<file path="config.mk">
export PLATFORM = ihp-sg13g2
export DESIGN_NAME = reg_writeback_flat
export DESIGN_NICKNAME = d
export VERILOG_FILES = /design/src/rtl/reg_writeback_if.sv /design/src/rtl/reg_writeback.sv /design/src/flat_wrapper.sv
export SDC_FILE = /design/constraint.sdc
export NUM_CORES = 1
export LEC_CHECK = 0
export BUFFER_PORTS_ARGS = -buffer_cell sg13g2_buf_1
export CORE_UTILIZATION = 40
export CTS_CLUSTER_DIAMETER = 30
export DETAILED_ROUTE_END_ITERATION = 16
export PLACE_DENSITY = 0.71
export SLEW_MARGIN = 30
export SYNTH_ARGS = -nofsm -noshare
export SYNTH_HDL_FRONTEND = slang
export SYNTH_SLANG_ARGS = --single-unit
</file>
<file path="constraint.sdc">
create_clock -name clk -period 0.85 [get_ports clk]
set_input_delay 0.085 -clock clk [delete_from_list [all_inputs] [get_ports clk]]
set_output_delay 0.085 -clock clk [all_outputs]
set_load 0.05 [all_outputs]
</file>
<file path="src/rtl/reg_writeback_if.sv">
`default_nettype none
// ============================================================================
// Module      : reg_writeback_if
// Description : Bundle of the write-back path signals between the ALU and
//               decode side (master) and the write-back buffer (slave).
//               ALU side   : en_in, wb_rd, wb_data -> wb_ready
//               Decode side: issue_en, issue_rd, stall -> busy
//               Reg group  : reg_en (one-hot), d_out, en_out
// Revision    : 1.0 - initial release
// ============================================================================
interface reg_writeback_if #(
    parameter int DATA_W = 16,
    parameter int NREG   = 4
);
    localparam int c_IDX_W = $clog2(NREG);

    logic                en_in;
    logic [c_IDX_W-1:0]  wb_rd;
    logic [DATA_W-1:0]   wb_data;
    logic                wb_ready;
    logic                issue_en;
    logic [c_IDX_W-1:0]  issue_rd;
    logic                stall;
    logic [NREG-1:0]     reg_en;
    logic [DATA_W-1:0]   d_out;
    logic                en_out;
    logic [NREG-1:0]     busy;

    modport master (
        output en_in, wb_rd, wb_data, issue_en, issue_rd, stall,
        input  wb_ready, reg_en, d_out, en_out, busy
    );

    modport slave (
        input  en_in, wb_rd, wb_data, issue_en, issue_rd, stall,
        output wb_ready, reg_en, d_out, en_out, busy
    );
endinterface
`default_nettype wire

</file>
<file path="src/rtl/reg_writeback.sv">
`default_nettype none
// ============================================================================
// Module      : reg_writeback
// Description : Write-side companion of the register group. Buffers tagged
//               ALU results in a small FIFO and drains one entry per cycle
//               as a one-hot register write enable plus shared write data.
//               A per-register pending counter tracks reserved destinations
//               so decode can detect RAW hazards.
// Ports       : clk  - clock, all state on the rising edge
//               rst  - asynchronous active-low reset
//               bus  - reg_writeback_if slave modport (ALU push, decode
//                      issue/stall/busy, register-group write outputs)
// Revision    : 1.0 - initial release
// ============================================================================
module reg_writeback #(
    parameter int DATA_W = 16,
    parameter int NREG   = 4,
    parameter int DEPTH  = 2
) (
    input  wire logic        clk,
    input  wire logic        rst,
    reg_writeback_if.slave   bus
);
    localparam int c_IDX_W = $clog2(NREG);
    localparam int c_PTR_W = (DEPTH > 1) ? $clog2(DEPTH) : 1;
    localparam int c_CNT_W = $clog2(DEPTH + 1);

    localparam logic [c_CNT_W-1:0] c_DEPTH    = c_CNT_W'(DEPTH);
    localparam logic [c_CNT_W-1:0] c_CNT_ONE  = c_CNT_W'(1);
    localparam logic [c_PTR_W-1:0] c_PTR_LAST = c_PTR_W'(DEPTH - 1);
    localparam logic [c_PTR_W-1:0] c_PTR_ONE  = c_PTR_W'(1);
    localparam logic [NREG-1:0]    c_ONEHOT0  = NREG'(1);

    // FIFO storage and control
    logic [c_IDX_W-1:0] r_fifo_rd   [DEPTH];
    logic [DATA_W-1:0]  r_fifo_data [DEPTH];
    logic [c_PTR_W-1:0] r_wr_ptr;
    logic [c_PTR_W-1:0] r_rd_ptr;
    logic [c_CNT_W-1:0] r_count;

    // Registered write port toward the register group
    logic [NREG-1:0]    r_reg_en;
    logic [DATA_W-1:0]  r_d_out;
    logic               r_en_out;

    logic               w_ready;
    logic               w_push;
    logic               w_pop;
    logic [NREG-1:0]    w_head_onehot;
    logic [NREG-1:0]    w_busy;

    function automatic logic [c_PTR_W-1:0] f_ptr_next(input logic [c_PTR_W-1:0] ptr);
        return (ptr == c_PTR_LAST) ? '0 : ptr + c_PTR_ONE;
    endfunction

    // Readiness looks only at current occupancy: a full buffer refuses a push
    // even in a cycle where it is draining, which keeps wb_ready free of any
    // path from stall.
    assign w_ready       = (r_count < c_DEPTH);
    assign w_push        = bus.en_in && w_ready;
    assign w_pop         = (r_count != '0) && !bus.stall;
    assign w_head_onehot = c_ONEHOT0 << r_fifo_rd[r_rd_ptr];

    always_ff @(posedge clk or negedge rst) begin
        if (!rst) begin
            for (int i = 0; i < DEPTH; i++) begin
                r_fifo_rd[i]   <= '0;
                r_fifo_data[i] <= '0;
            end
            r_wr_ptr <= '0;
            r_rd_ptr <= '0;
            r_count  <= '0;
        end else begin
            if (w_push) begin
                r_fifo_rd[r_wr_ptr]   <= bus.wb_rd;
                r_fifo_data[r_wr_ptr] <= bus.wb_data;
                r_wr_ptr              <= f_ptr_next(r_wr_ptr);
            end
            if (w_pop) begin
                r_rd_ptr <= f_ptr_next(r_rd_ptr);
            end
            case ({w_push, w_pop})
                2'b10:   r_count <= r_count + c_CNT_ONE;
                2'b01:   r_count <= r_count - c_CNT_ONE;
                default: r_count <= r_count;
            endcase
        end
    end

    // The entry being removed is presented for exactly one cycle; d_out keeps
    // its last value when idle so the shared data bus does not toggle.
    always_ff @(posedge clk or negedge rst) begin
        if (!rst) begin
            r_reg_en <= '0;
            r_d_out  <= '0;
            r_en_out <= 1'b0;
        end else if (w_pop) begin
            r_reg_en <= w_head_onehot;
            r_d_out  <= r_fifo_data[r_rd_ptr];
            r_en_out <= 1'b1;
        end else begin
            r_reg_en <= '0;
            r_en_out <= 1'b0;
        end
    end

    // Pending-write scoreboard: one saturating 2-bit counter per register.
    // A write committing (reg_en high at this edge) retires one reservation;
    // a commit with nothing reserved is tolerated and leaves the counter at 0.
    for (genvar gi = 0; gi < NREG; gi++) begin : g_pend
        logic       w_inc;
        logic       w_dec;
        logic [1:0] r_pend;

        assign w_inc = bus.issue_en && (bus.issue_rd == c_IDX_W'(gi));
        assign w_dec = r_reg_en[gi];

        always_ff @(posedge clk or negedge rst) begin
            if (!rst) begin
                r_pend <= 2'd0;
            end else if (w_inc && !w_dec) begin
                if (r_pend != 2'd3) begin
                    r_pend <= r_pend + 2'd1;
                end
            end else if (w_dec && !w_inc) begin
                if (r_pend != 2'd0) begin
                    r_pend <= r_pend - 2'd1;
                end
            end
        end

        assign w_busy[gi] = (r_pend != 2'd0);
    end

    assign bus.wb_ready = w_ready;
    assign bus.reg_en   = r_reg_en;
    assign bus.d_out    = r_d_out;
    assign bus.en_out   = r_en_out;
    assign bus.busy     = w_busy;

endmodule
`default_nettype wire

</file>
<file path="src/flat_wrapper.sv">
// flat-port wrapper written by rule: the top's interface ports become plain ports
module reg_writeback_flat 
#(
    parameter int DATA_W = 16,
    parameter int NREG   = 4,
    parameter int DEPTH  = 2
)
  (clk, rst, bus_en_in, bus_wb_rd, bus_wb_data, bus_issue_en, bus_issue_rd, bus_stall, bus_wb_ready, bus_reg_en, bus_d_out, bus_en_out, bus_busy);
  reg_writeback_if #(.DATA_W(DATA_W), .NREG(NREG)) bus_i ();
  input  wire logic clk;
  input  wire logic rst;
  input wire logic [$bits(bus_i.en_in)-1:0] bus_en_in;
  input wire logic [$bits(bus_i.wb_rd)-1:0] bus_wb_rd;
  input wire logic [$bits(bus_i.wb_data)-1:0] bus_wb_data;
  input wire logic [$bits(bus_i.issue_en)-1:0] bus_issue_en;
  input wire logic [$bits(bus_i.issue_rd)-1:0] bus_issue_rd;
  input wire logic [$bits(bus_i.stall)-1:0] bus_stall;
  output wire logic [$bits(bus_i.wb_ready)-1:0] bus_wb_ready;
  output wire logic [$bits(bus_i.reg_en)-1:0] bus_reg_en;
  output wire logic [$bits(bus_i.d_out)-1:0] bus_d_out;
  output wire logic [$bits(bus_i.en_out)-1:0] bus_en_out;
  output wire logic [$bits(bus_i.busy)-1:0] bus_busy;
  assign bus_i.en_in = bus_en_in;
  assign bus_i.wb_rd = bus_wb_rd;
  assign bus_i.wb_data = bus_wb_data;
  assign bus_i.issue_en = bus_issue_en;
  assign bus_i.issue_rd = bus_issue_rd;
  assign bus_i.stall = bus_stall;
  assign bus_wb_ready = bus_i.wb_ready;
  assign bus_reg_en = bus_i.reg_en;
  assign bus_d_out = bus_i.d_out;
  assign bus_en_out = bus_i.en_out;
  assign bus_busy = bus_i.busy;
  reg_writeback #(.DATA_W(DATA_W), .NREG(NREG), .DEPTH(DEPTH)) u_core (.clk(clk), .rst(rst), .bus(bus_i));
endmodule
</file>
-- Word level (Yosys, flattened, before mapping)
Index checks and enable logic that the tools add are counted.
- bits in registers: 69
- bits of input ports: 25
- output and inout port bits: 26
- logic and storage cells: 122
- $add $sub $neg: 12
- $lt $le $gt $ge: 4
- eq/ne operators: 13
- shift-type cells: 1
- muxes and demuxes: 33
- bitwise operators: 2
- reduce and logical (&&, ||, !) cells: 43
- operators by type and width (kind ; count):
    $mux W16 ; 4
    $mux W2 ; 20
    $bwmux W32 ; 1
    $reduce_bool A2 Y1 ; 14
    $demux W16 S1 ; 1
    $ne A2 B2 Y1 const B ; 8
    $logic_and A1 B1 Y1 ; 15
    $reduce_and A3 Y1 ; 4
    $add A2 B1 Y2 const B ; 5
    $sub A2 B1 Y2 const B ; 5
    $logic_not A1 Y1 ; 9
    $eq A2 B2 Y1 const B ; 3
    $bwmux W4 ; 1
    $eq A2 B1 Y1 const B ; 2
    $ge A2 B2 Y1 const B ; 2
    $mux W4 ; 1
    $not A1 Y2 ; 2
    $pmux W2 S2 ; 1
    $shl A1 B2 Y4 const A ; 1
    $mux W1 ; 3
    $add A1 B1 Y1 const B ; 2
    $demux W2 S1 ; 1
    $logic_not A2 Y1 ; 1
    $lt A2 B1 Y1 const B ; 1
    $lt A2 B2 Y1 const B ; 1

-- Depth between registers and ports, before layout
Gate-level depths: netlist of the first run.
- depth after elaboration: 6
- gate-level depth with buffers: 5
- mapped depth without buffers: 3

-- Worst setup path before layout of the first run
Ideal clock, no wire load.
- kind: register to register
- start: register u_core.r_count[1]
- end: register u_core.r_fifo_data[10] (netlist name)
- setup time: 0.122 ns
- arrival time: 0.849 ns
- data required time: 0.728 ns
- path slack: -0.121 ns
- cell stages (with the launch flop): 6
- path buffers: 2
- clock period less this slack: 0.971 ns
- path through: dfrbpq_1 -> inv_1 -> nand3_1 -> buf_4 -> buf_4 -> mux2_1
- cells in the longest elaborated chain, start to end: 2
- RTL lines (item ; RTL line ; text):
    start, declared ; reg_writeback.sv:39 ; logic [c_CNT_W-1:0] r_count;
    start signal, assigned ; reg_writeback.sv:83 ; 2'b10: r_count <= r_count + c_CNT_ONE;
    start signal, assigned ; reg_writeback.sv:84 ; 2'b01: r_count <= r_count - c_CNT_ONE;
    start signal, assigned ; reg_writeback.sv:85 ; default: r_count <= r_count;
    $lt A2 B2 Y1 ; reg_writeback.sv:59 ; assign w_ready = (r_count < c_DEPTH);
    via bus_wb_ready ; flat_wrapper.sv:18 ; output wire logic [$bits(bus_i.wb_ready)-1:0] bus_wb_ready;
    $logic_and A1 B1 Y1 ; reg_writeback.sv:60 ; assign w_push = bus.en_in && w_ready;
    end signal, assigned by index ; reg_writeback.sv:76 ; r_fifo_data[r_wr_ptr] <= bus.wb_data;
    end, declared ; reg_writeback.sv:36 ; logic [DATA_W-1:0] r_fifo_data [DEPTH];
The timed path passes the listed nets, and every way through them passes these cells.
A chain may end at the register's enable or synchronous reset.

-- Worst setup path in the final report of the first run
- start: register u_core.r_count[1]
- end: register u_core.r_fifo_data[20] (netlist name)
- cells in the longest elaborated chain, start to end: 2
- RTL lines (item ; RTL line):
    $lt A2 B2 Y1 ; reg_writeback.sv:59
    $logic_and A1 B1 Y1 ; reg_writeback.sv:60
No other way between the ends.

==> results of run 1 <==
[stage by stage]
stage                     setup WS, ps  TNS (ps)  std cells  power (W)   util
after floorplan                  -7.35     -73.5        237     0.0104      -
after global placement           -17.4      -332        309     0.0113  0.462
after detailed placement         -59.8     -1280        309     0.0114  0.462
after CTS                        -30.1      -353        363     0.0142  0.530
after global routing             -60.1      -935        373     0.0151  0.544
final                            -6.54     -10.2        373     0.0144  0.544
[logic make-up after synthesis]
group,synth area share
flops,0.606
simple gates,0.0885
mux,0.225
buf+inv,0.0394
xor+xnor,0.00781
compound gates,0.0335
[final cells by class]
| type | count | area share |
|---|---|---|
| Clock buffer | 17 | 0.0540 |
| Clock inverter | 11 | 0.00825 |
| Inverter | 14 | 0.0130 |
| Multi-Input combinational cell | 143 | 0.274 |
| Sequential cell | 69 | 0.468 |
| Timing Repair Buffer | 119 | 0.182 |
[repair_timing]
action	in CTS	in global routing
hold buffers	19	0
setup endpoints to repair	44	62
pin swaps	4	5
endpoints found under the hold margin	37	0
setup buffers	7	10
resized for setup	30	31
[metal layers]
metal   wire (um)  global-route usage  vias up
Metal1          -                   -     1157
Metal3       3800              0.0835       17
Metal4        108                   0        0
Metal2       5570               0.153      950
Metal5          0                   0        -
[where the power goes]
part / switching (W) / total (W) / internal, W
logic: 0.00222 / 0.00477 / 0.00255
clock network: 0.000911 / 0.00237 / 0.00146
registers: 0.000636 / 0.00726 / 0.00663
total: 0.00377 / 0.0144 / 0.0106
[cells in the mapped netlist, drive strengths merged]
cell type	number
dfrbpq	69
mux2	69
inv	14
buf	11
a21oi	8
nor2	8
nor4	8
o21ai	7
nand2	6
nor2b	6
and3	5
nand2b	5
nand3	4
nand3b	4
nor3	3
a221oi	2
a22oi	2
and2	2
xnor2	2
or2	1
xor2	1
[registers in the layout, summed over array words and instances, names as in the netlist, 2 cells and up]
name / count
u_core.r_fifo_data: 32
u_core.bus.d_out: 16
u_core.g_pend.r_pend: 8
u_core.bus.reg_en: 4
u_core.r_fifo_rd: 4
u_core.r_count: 2
[worst max path at each step]
stage               slack (ps)  cells past startpoint                     end
global route               -60                      4  u_core.r_fifo_data[20]
floorplan                   -7                      4    u_core.bus.d_out[10]
CTS                        -30                      3     u_core.bus.d_out[4]
finish                      -7                      4  u_core.r_fifo_data[20]
global placement           -20                      4  u_core.r_fifo_data[22]
detailed placement         -60                      4  u_core.r_fifo_data[20]
[critical path: cells and delay by family (launching register included)]
kind / cells / cell delay, ps
and+or+nand+nor: 2 / 250
DFF: 1 / 200
muxes: 1 / 160
buffers and inverters: 1 / 130
==> qor.txt, run 1 <==
Status -> finished with violations
Failing checks -> fanout limit, setup timing
Total CTS buffers -> 17
Synth area leaders -> dfrbpq_1 61%, mux2_1 22%, nor4_1 1.6%, inv_1 1.4%, a21oi_1 1.3%
Via count -> 2124
Die area -> 23400 sq um
Pin count of the biggest net entering global routing -> 17
Register area -> 3400 sq um
CTS root buf -> buf_4
Cell variety after synth -> 24
Core Region -> 13300 sq um
Reg2reg setup slack -> -7 ps
Finished Cell Area -> 7260 sq um
Tcrit/Tclk final -> 1.01
Vias in the first global route -> 2262
CTS sink count -> 69
Clk buf depth -> 2
Post-Route WL -> 9470 um
Clock skew -> 3.83 ps
RSZ-0062 raised after global routing -> yes
Crit Reg-Reg Startpoint -> u_core.r_count[1]
Final setup margin -> -6.54 ps
Port buffer count -> 50
Initial antenna violation count -> 0
Seq/Total Area, Yosys -> 0.606
Wirelength per Cell -> 25.4 um
Post-Synthesis Cells -> 237
GRT overflow -> 0
Reg2Reg Depth -> 4
CTS tree -> built
Fillers -> 709
Worst setup SP type -> flop
Cells along the critical path -> nand2b_1, nor2_2, buf_8, mux2_1
Most frequent cells in the layout -> 69 x mux2_1, 59 x dfrbpq_1, 54 x buf_1
Post-synth top area cell -> dfrbpq_1
Die Y -> 153 um
Die X-Extent -> 153 um
Antenna Violating Nets Remaining -> 0
Slew headroom -> 0.888
Clock Latency Late Sink -> 330 ps
Crit Path Class -> flop to flop
Critical R2R Capture -> u_core.r_fifo_data[20]
First-pass GRT wire length -> 14700 um
N_taps -> 0
Post-DP HPWL -> 6990 um
Yosys reg bits -> 69
IO Pins -> 51
Final hold viol count -> 0
Worst Path Arrival -> 1070 ps
CP max stage delay -> 200 ps
Final setup vio count -> 2
DP Area -> 6160 sq um
ANT cells -> 0
Max-fanout violation count -> 1
Initial Util -> 0.418
Required time of the critical path -> 1060 ps
Crit. Startpoint -> u_core.r_count[1]
CP max FO -> 8
Worst-path clk slew -> 30 ps
Share of layout cells above drive strength 1 -> 0.223
Worst-Margin Slew -> 281 ps
WHS Endpoint -> u_core.r_count[0]
Slowest-stage cell, CP -> dfrbpq_2
Placer congestion estimate -> 0.491
Final Slew Violations -> 0
Crit end category -> flop
Nets -> 389
WHS Path Cells -> 3
Most common cell after layout, fill and taps aside -> mux2_1
Area occupied by multi-input gates -> 1990 sq um
Ys Warns -> 1
Synthesis-to-layout area growth -> 30.1%
Max-cap violations -> 0
Post-Syn Nets -> 262
Number of remaining DRC errors -> 0
P_leak -> 437 nW
Tmin final -> 857 ps
HP Class -> primary input to flop
H-tree depth -> 4
Via density -> 5.69
Floorplan row count -> 30
TritonRoute pass-1 iters -> 4
Top cell type's share of synthesized area -> 0.606
Hold_ws -> 36.3 ps
Gr usage total -> 0.0571
Peak VDD IR -> 18.2 mV
Worst hold start -> bus_en_in
Power Dens Cells -> 1980 nW/um^2
Syn Area/Cell -> 23.5 sq um
Synthesized cell area -> 5580 sq um
Peak Freq -> 1.17 GHz
Initial DRC count -> 94
No activity file was read; power rests on OpenSTA's default activity.
==> run 2: changes to the inputs <==
PLACE_DENSITY = 0.69   (was 0.71)
SLEW_MARGIN = 20   (was 30)
clock period = 0.96 ns   (was 0.85 ns; I/O delays follow)
==> run 2 against run 1 <==
The flow finishes with violations (fanout limit). Core utilization shrank 2.9 points. Design area decreased by 5.3%. Register-to-register slack improved by 50 ps. Maximum frequency down 6.8%. Critical path type unchanged. Largest cell class unchanged.
==> qor.txt, run 2 (synthesis results as in run 1) <==
Placer congestion estimate -> 0.489 (was 0.491)
Post-Route WL -> 8910 um (was 9470 um)
Slew headroom -> 0.907 (was 0.888)
Final setup vio count -> 0 (was 2)
Status -> finished with violations (unchanged)
CTS root buf -> buf_4 (unchanged)
Clock Latency Late Sink -> 330 ps (about the same)
Initial Util -> 0.418 (unchanged)
DP Area -> 6070 sq um (was 6160 sq um)
Wirelength per Cell -> 25.2 um (was 25.4 um)
Peak Freq -> 1.09 GHz (was 1.17 GHz)
Crit Path Class -> flop to flop (unchanged)
IO Pins -> 51 (unchanged)
Failing checks -> fanout limit (was fanout limit, setup timing)
Final Slew Violations -> 0 (unchanged)
Clock skew -> 8.26 ps (was 3.83 ps)
Post-DP HPWL -> 6880 um (was 6990 um)
Required time of the critical path -> 1170 ps (was 1060 ps)
H-tree depth -> 4 (unchanged)
Max-fanout violation count -> 1 (unchanged)
Share of layout cells above drive strength 1 -> 0.0989 (was 0.223)
Via count -> 2011 (was 2124)
Core Region -> 13300 sq um (unchanged)
Setup tns final -> 0 ps (was -10.2 ps)
CTS sink count -> 69 (unchanged)
CP top delay family -> buffers and inverters (was simple AND/OR/NAND/NOR gates)
Floorplan row count -> 30 (unchanged)
Max reg flops -> 32 (unchanged)
Number of remaining DRC errors -> 0 (unchanged)
ANT cells -> 0 (unchanged)
CP max stage delay -> 210 ps (was 200 ps)
Post-CTS Setup Repair Bufs -> 0 (was 7)
First-pass GRT wire length -> 14300 um (was 14700 um)
Initial DRC count -> 103 (was 94)
Worst-Margin Slew -> 232 ps (was 281 ps)
Antenna Violating Nets Remaining -> 0 (unchanged)
Clk buf depth -> 2 (unchanged)
Buffers & Inverters on Critical Path -> 2 (was 1)
Die X-Extent -> 153 um (unchanged)
P_leak -> 459 nW (was 437 nW)
Crit end category -> flop (unchanged)
Worst-path clk slew -> 30 ps (about the same)
GRT overflow -> 0 (unchanged)
N_taps -> 0 (unchanged)
CP max FO -> 5 (was 8)
Die Y -> 153 um (unchanged)
Worst setup SP type -> flop (unchanged)
Cells along the critical path -> o21ai_1, buf_2, buf_4, mux2_1 (was nand2b_1, nor2_2, buf_8, mux2_1)
Worst path depth -> 4 (unchanged)
Total CTS buffers -> 17 (unchanged)
Pin count of the biggest net entering global routing -> 17 (unchanged)
Power Dens Cells -> 1760 nW/um^2 (was 1980 nW/um^2)
Reg2Reg Depth -> 4 (unchanged)
Vias in the first global route -> 2162 (was 2262)
Slowest-stage cell, CP -> dfrbpq_1 (was dfrbpq_2)
Synthesis-to-layout area growth -> 23.3% (was 30.1%)
Worst Path Arrival -> 1130 ps (was 1070 ps)
HP Class -> primary input to async pin (was primary input to flop)
Most frequent cells in the layout -> 69 x mux2_1, 69 x dfrbpq_1, 67 x buf_1 (was 69 x mux2_1, 59 x dfrbpq_1, 54 x buf_1)
Tcrit/Tclk final -> 0.957 (was 1.01)
Final Util -> 0.516 (was 0.544)
Die area -> 23400 sq um (unchanged)
Port buffer count -> 50 (unchanged)
Nets -> 370 (was 389)
Max-cap violations -> 0 (unchanged)
CTS tree -> built (unchanged)
Gr usage total -> 0.0546 (was 0.0571)
Tmin final -> 919 ps (was 857 ps)
Initial antenna violation count -> 0 (unchanged)
RSZ-0062 raised after global routing -> no (was yes)
Top reg by flops -> u_core.r_fifo_data (unchanged)
TritonRoute pass-1 iters -> 4 (unchanged)
Via density -> 5.68 (was 5.69)
Final hold viol count -> 0 (unchanged)
Peak VDD IR -> 24.6 mV (was 18.2 mV)
Finished Cell Area -> 6870 sq um (was 7260 sq um)
run 2: final timing paths:
kind                                    from                endpoint  slack, ps
max                        u_core.r_count[1]     u_core.bus.d_out[8]         40
min                                      rst   u_core.r_fifo_data[6]         40
max reg2reg                u_core.r_count[1]     u_core.bus.d_out[8]         40
min reg2reg                  u_core.r_wr_ptr         u_core.r_wr_ptr        310
max in group asynchronous                rst  u_core.r_fifo_data[14]        600
min in group clk                   bus_stall       u_core.r_count[1]         40
run 2: cell type report:
cell class | instances | area (sq um)
clock buffers | 17 | 392
clock inverters | 11 | 59.9
fillers | 703 | 6460
inverters | 14 | 78.0
multi-input cells | 143 | 1990
flip-flops and latches | 69 | 3380
repair buffers | 100 | 978
run 2: metal layers:
metal   wire [um]  track usage
Metal2       5010        0.141
Metal5          0            0
Metal3       3880       0.0838
Metal4         24            0
run 2: metrics by stage:
step | hold slack, ps | worst slack, ps | instances | total power, W
3_3_place_gp | 290 | 56.3 | 307 | 0.00988
5_1_grt | 21.6 | 3.58 | 354 | 0.0127
4_1_cts | 22.2 | 3.86 | 354 | 0.0121
3_5_place_dp | 290 | 18.7 | 307 | 0.00998
6_report | 36.2 | 41.4 | 354 | 0.0121
2_1_floorplan | 193 | 61.5 | 237 | 0.00914
run 2: timing repair:
| action | in CTS | in global routing |
|---|---|---|
| endpoints found under the hold margin | 37 | 0 |
| resized for setup | 2 | 9 |
| hold buffers | 19 | 0 |
| endpoints found under the setup margin | 2 | 22 |
run 2: where the power goes:
| part | total [W] | switching (W) | internal (W) |
|---|---|---|---|
| registers | 0.00640 | 0.000564 | 0.00583 |
| logic | 0.00364 | 0.00184 | 0.00181 |
| clock network | 0.00208 | 0.000787 | 0.00129 |
==> run 3: changes to the inputs <==
CTS_BUF_LIST = sg13g2_buf_8   (was default)
==> run 3 against run 2 <==
Cell count shrank 4.8%. Clock skew about the same. Clock power hardly changed. Global-route usage hardly changed. Count of clock-buffer cells in the layout did not move. Sequential power about the same. Critical path depth unchanged. Maximum frequency rose by 4.9%. The run still ends with fanout limit unresolved.
==> qor.txt, run 3 (synthesis results as in run 1) <==
CP max stage delay -> 200 ps (was 210 ps)
Cells along the critical path -> o21ai_1, buf_4, buf_4, mux2_1 (was o21ai_1, buf_2, buf_4, mux2_1)
Clock skew -> 8.21 ps (was 8.26 ps)
Worst-path clk slew -> 30 ps (about the same)
N_taps -> 0 (unchanged)
Top reg by flops -> u_core.r_fifo_data (unchanged)
Final Slew Violations -> 0 (unchanged)
Initial Util -> 0.418 (unchanged)
DP Area -> 6070 sq um (unchanged)
Fillers -> 732 (was 703)
CP max FO -> 5 (unchanged)
Crit Path Class -> flop to flop (unchanged)
Internal -> 0.00888 W (was 0.00893 W)
CTS root buf -> buf_8 (was buf_4)
Vias in the first global route -> 2096 (was 2162)
Metal3 wire length -> 3850 um (was 3880 um)
Finished Cell Area -> 6560 sq um (was 6870 sq um)
P_leak -> 469 nW (was 459 nW)
Port buffer count -> 50 (unchanged)
Final setup vio count -> 0 (unchanged)
Gr usage total -> 0.0543 (was 0.0546)
Total CTS buffers -> 17 (unchanged)
Antenna Violating Nets Remaining -> 0 (unchanged)
Crit end category -> flop (unchanged)
Core Region -> 13300 sq um (unchanged)
Worst setup SP type -> flop (unchanged)
Via count -> 1933 (was 2011)
Peak Freq -> 1.14 GHz (was 1.09 GHz)
Wl on Metal2 -> 5000 um (was 5010 um)
Setup Slack @ Placement -> 18.7 ps (unchanged)
Initial antenna violation count -> 0 (unchanged)
Clk buf depth -> 2 (unchanged)
ANT cells -> 0 (unchanged)
Die X-Extent -> 153 um (unchanged)
Slowest-stage cell, CP -> dfrbpq_2 (was dfrbpq_1)
Pin count of the biggest net entering global routing -> 17 (unchanged)
Reg power frac -> 0.532 (was 0.528)
Final setup margin -> 84.2 ps (was 41.4 ps)
Power Dens Cells -> 1830 nW/um^2 (was 1760 nW/um^2)
Logic pwr share -> 0.293 (was 0.301)
Floorplan row count -> 30 (unchanged)
Buffers & Inverters on Critical Path -> 2 (unchanged)
Crit-path most repeated cell -> buf_4
Tcrit/Tclk final -> 0.912 (was 0.957)
Nets -> 353 (was 370)
CP top delay family -> buffers and inverters (unchanged)
Status -> finished with violations (unchanged)
Worst-Margin Slew -> 231 ps (was 232 ps)
Wirelength per Cell -> 26.3 um (was 25.2 um)
P_sw -> 0.00316 W (was 0.00319 W)
Via density -> 5.74 (was 5.68)
Final hold viol count -> 0 (unchanged)
Worst Path Arrival -> 970 ps (was 1130 ps)
Share of layout cells above drive strength 1 -> 0.0950 (was 0.0989)
Total power -> 0.0120 W (was 0.0121 W)
Required time of the critical path -> 1060 ps (was 1170 ps)
Die area -> 23400 sq um (unchanged)
First-pass GRT wire length -> 14200 um (was 14300 um)
CTS sink count -> 69 (unchanged)
Max reg flops -> 32 (unchanged)
TritonRoute pass-1 iters -> 4 (unchanged)
CTS tree -> built (unchanged)
# hold bufs at CTS -> 0 (was 19)
Slew headroom -> 0.908 (was 0.907)
WL Metal4 -> 24 um (unchanged)
Placer congestion estimate -> 0.489 (unchanged)
Synthesis-to-layout area growth -> 17.7% (was 23.3%)
Clock share of power -> 0.175 (was 0.171)
IO Pins -> 51 (unchanged)
Max-fanout violation count -> 1 (unchanged)
Most common cell after layout, fill and taps aside -> buf_1
Peak VDD IR -> 42.2 mV (was 24.6 mV)
Sw Ratio -> 0.263 (about the same)
H-tree depth -> 4 (unchanged)
Failing checks -> fanout limit (unchanged)
Post-Route WL -> 8870 um (was 8910 um)
Clock Latency Late Sink -> 230 ps (was 330 ps)
Initial DRC count -> 115 (was 103)
GRT overflow -> 0 (unchanged)
Tmin final -> 876 ps (was 919 ps)
Die Y -> 153 um (unchanged)
Number of remaining DRC errors -> 0 (unchanged)
Most frequent cells in the layout -> 72 x buf_1, 69 x mux2_1, 67 x dfrbpq_1 (was 69 x mux2_1, 69 x dfrbpq_1, 67 x buf_1)
Max-cap violations -> 0 (unchanged)
HP Class -> primary input to flop (was primary input to async pin)
Post-DP HPWL -> 6880 um (unchanged)
## run 3: power by group through the flow
stage	Combinational, W	Clock [W]	Sequential, W
floorplan	0.00223	0	0.00691
global placement	0.00348	0	0.00640
detailed placement	0.00354	0	0.00644
CTS	0.00356	0.00215	0.00641
global route	0.00383	0.00227	0.00655
finish	0.00353	0.00210	0.00641
## run 3: worst paths after layout
path	from	endpoint	slack [ps]	depth (start not counted)
setup / recovery	u_core.r_count[0]	u_core.bus.d_out[8]	80	4
hold / removal	bus_wb_data[15]	u_core.r_fifo_data[31]	70	2
setup reg to reg	u_core.r_count[0]	u_core.bus.d_out[8]	80	4
hold reg to reg	u_core.r_wr_ptr	u_core.r_wr_ptr	300	1
max in group asynchronous	rst	u_core.r_fifo_data[14]	480	3
min in group asynchronous	rst	u_core.r_fifo_data[6]	150	2
## run 3: timing repair
item / 4_1_cts / 5_1_grt
setup buffers: 0 / 2
setup endpoints to repair: 0 / 24
gates resized for setup: 0 / 6
endpoints found under the hold margin: 0 / 0
## run 3: per-layer routing
layer | GRT usage | vias up | part of all wire
Metal1 | - | 1086 | -
Metal2 | 0.140 | 841 | 0.56
Metal3 | 0.0842 | 6 | 0.43
Metal4 | 0 | 0 | 0.0027
Metal5 | 0 | - | 0
## run 3: layout make-up
cell class / count / area [sq um] / area share
sequential: 69 / 3380 / 0.515
multi-input combinational: 143 / 1980 / 0.302
timing repair buffer: 83 / 662 / 0.101
clock buffer: 17 / 401 / 0.0611
inverter: 14 / 78.0 / 0.0119
clock inverter: 11 / 59.9 / 0.00912
## run 3: stage by stage
step / std cells / hold WS (ps) / utilization / TNS [ps]
floorplan: 237 / 193 / - / 0
global placement: 307 / 290 / 0.455 / 0
detailed placement: 307 / 290 / 0.455 / 0
CTS: 335 / 61.3 / 0.490 / 0
global route: 337 / 43.8 / 0.492 / -1.84
finish: 337 / 70.8 / 0.492 / 0
## run 3: worst register-to-register path: stages, from the launching register on
cell and delay, ps:
dfrbpq_2 200, o21ai_1 130, buf_4 140, buf_4 120
mux2_1 160
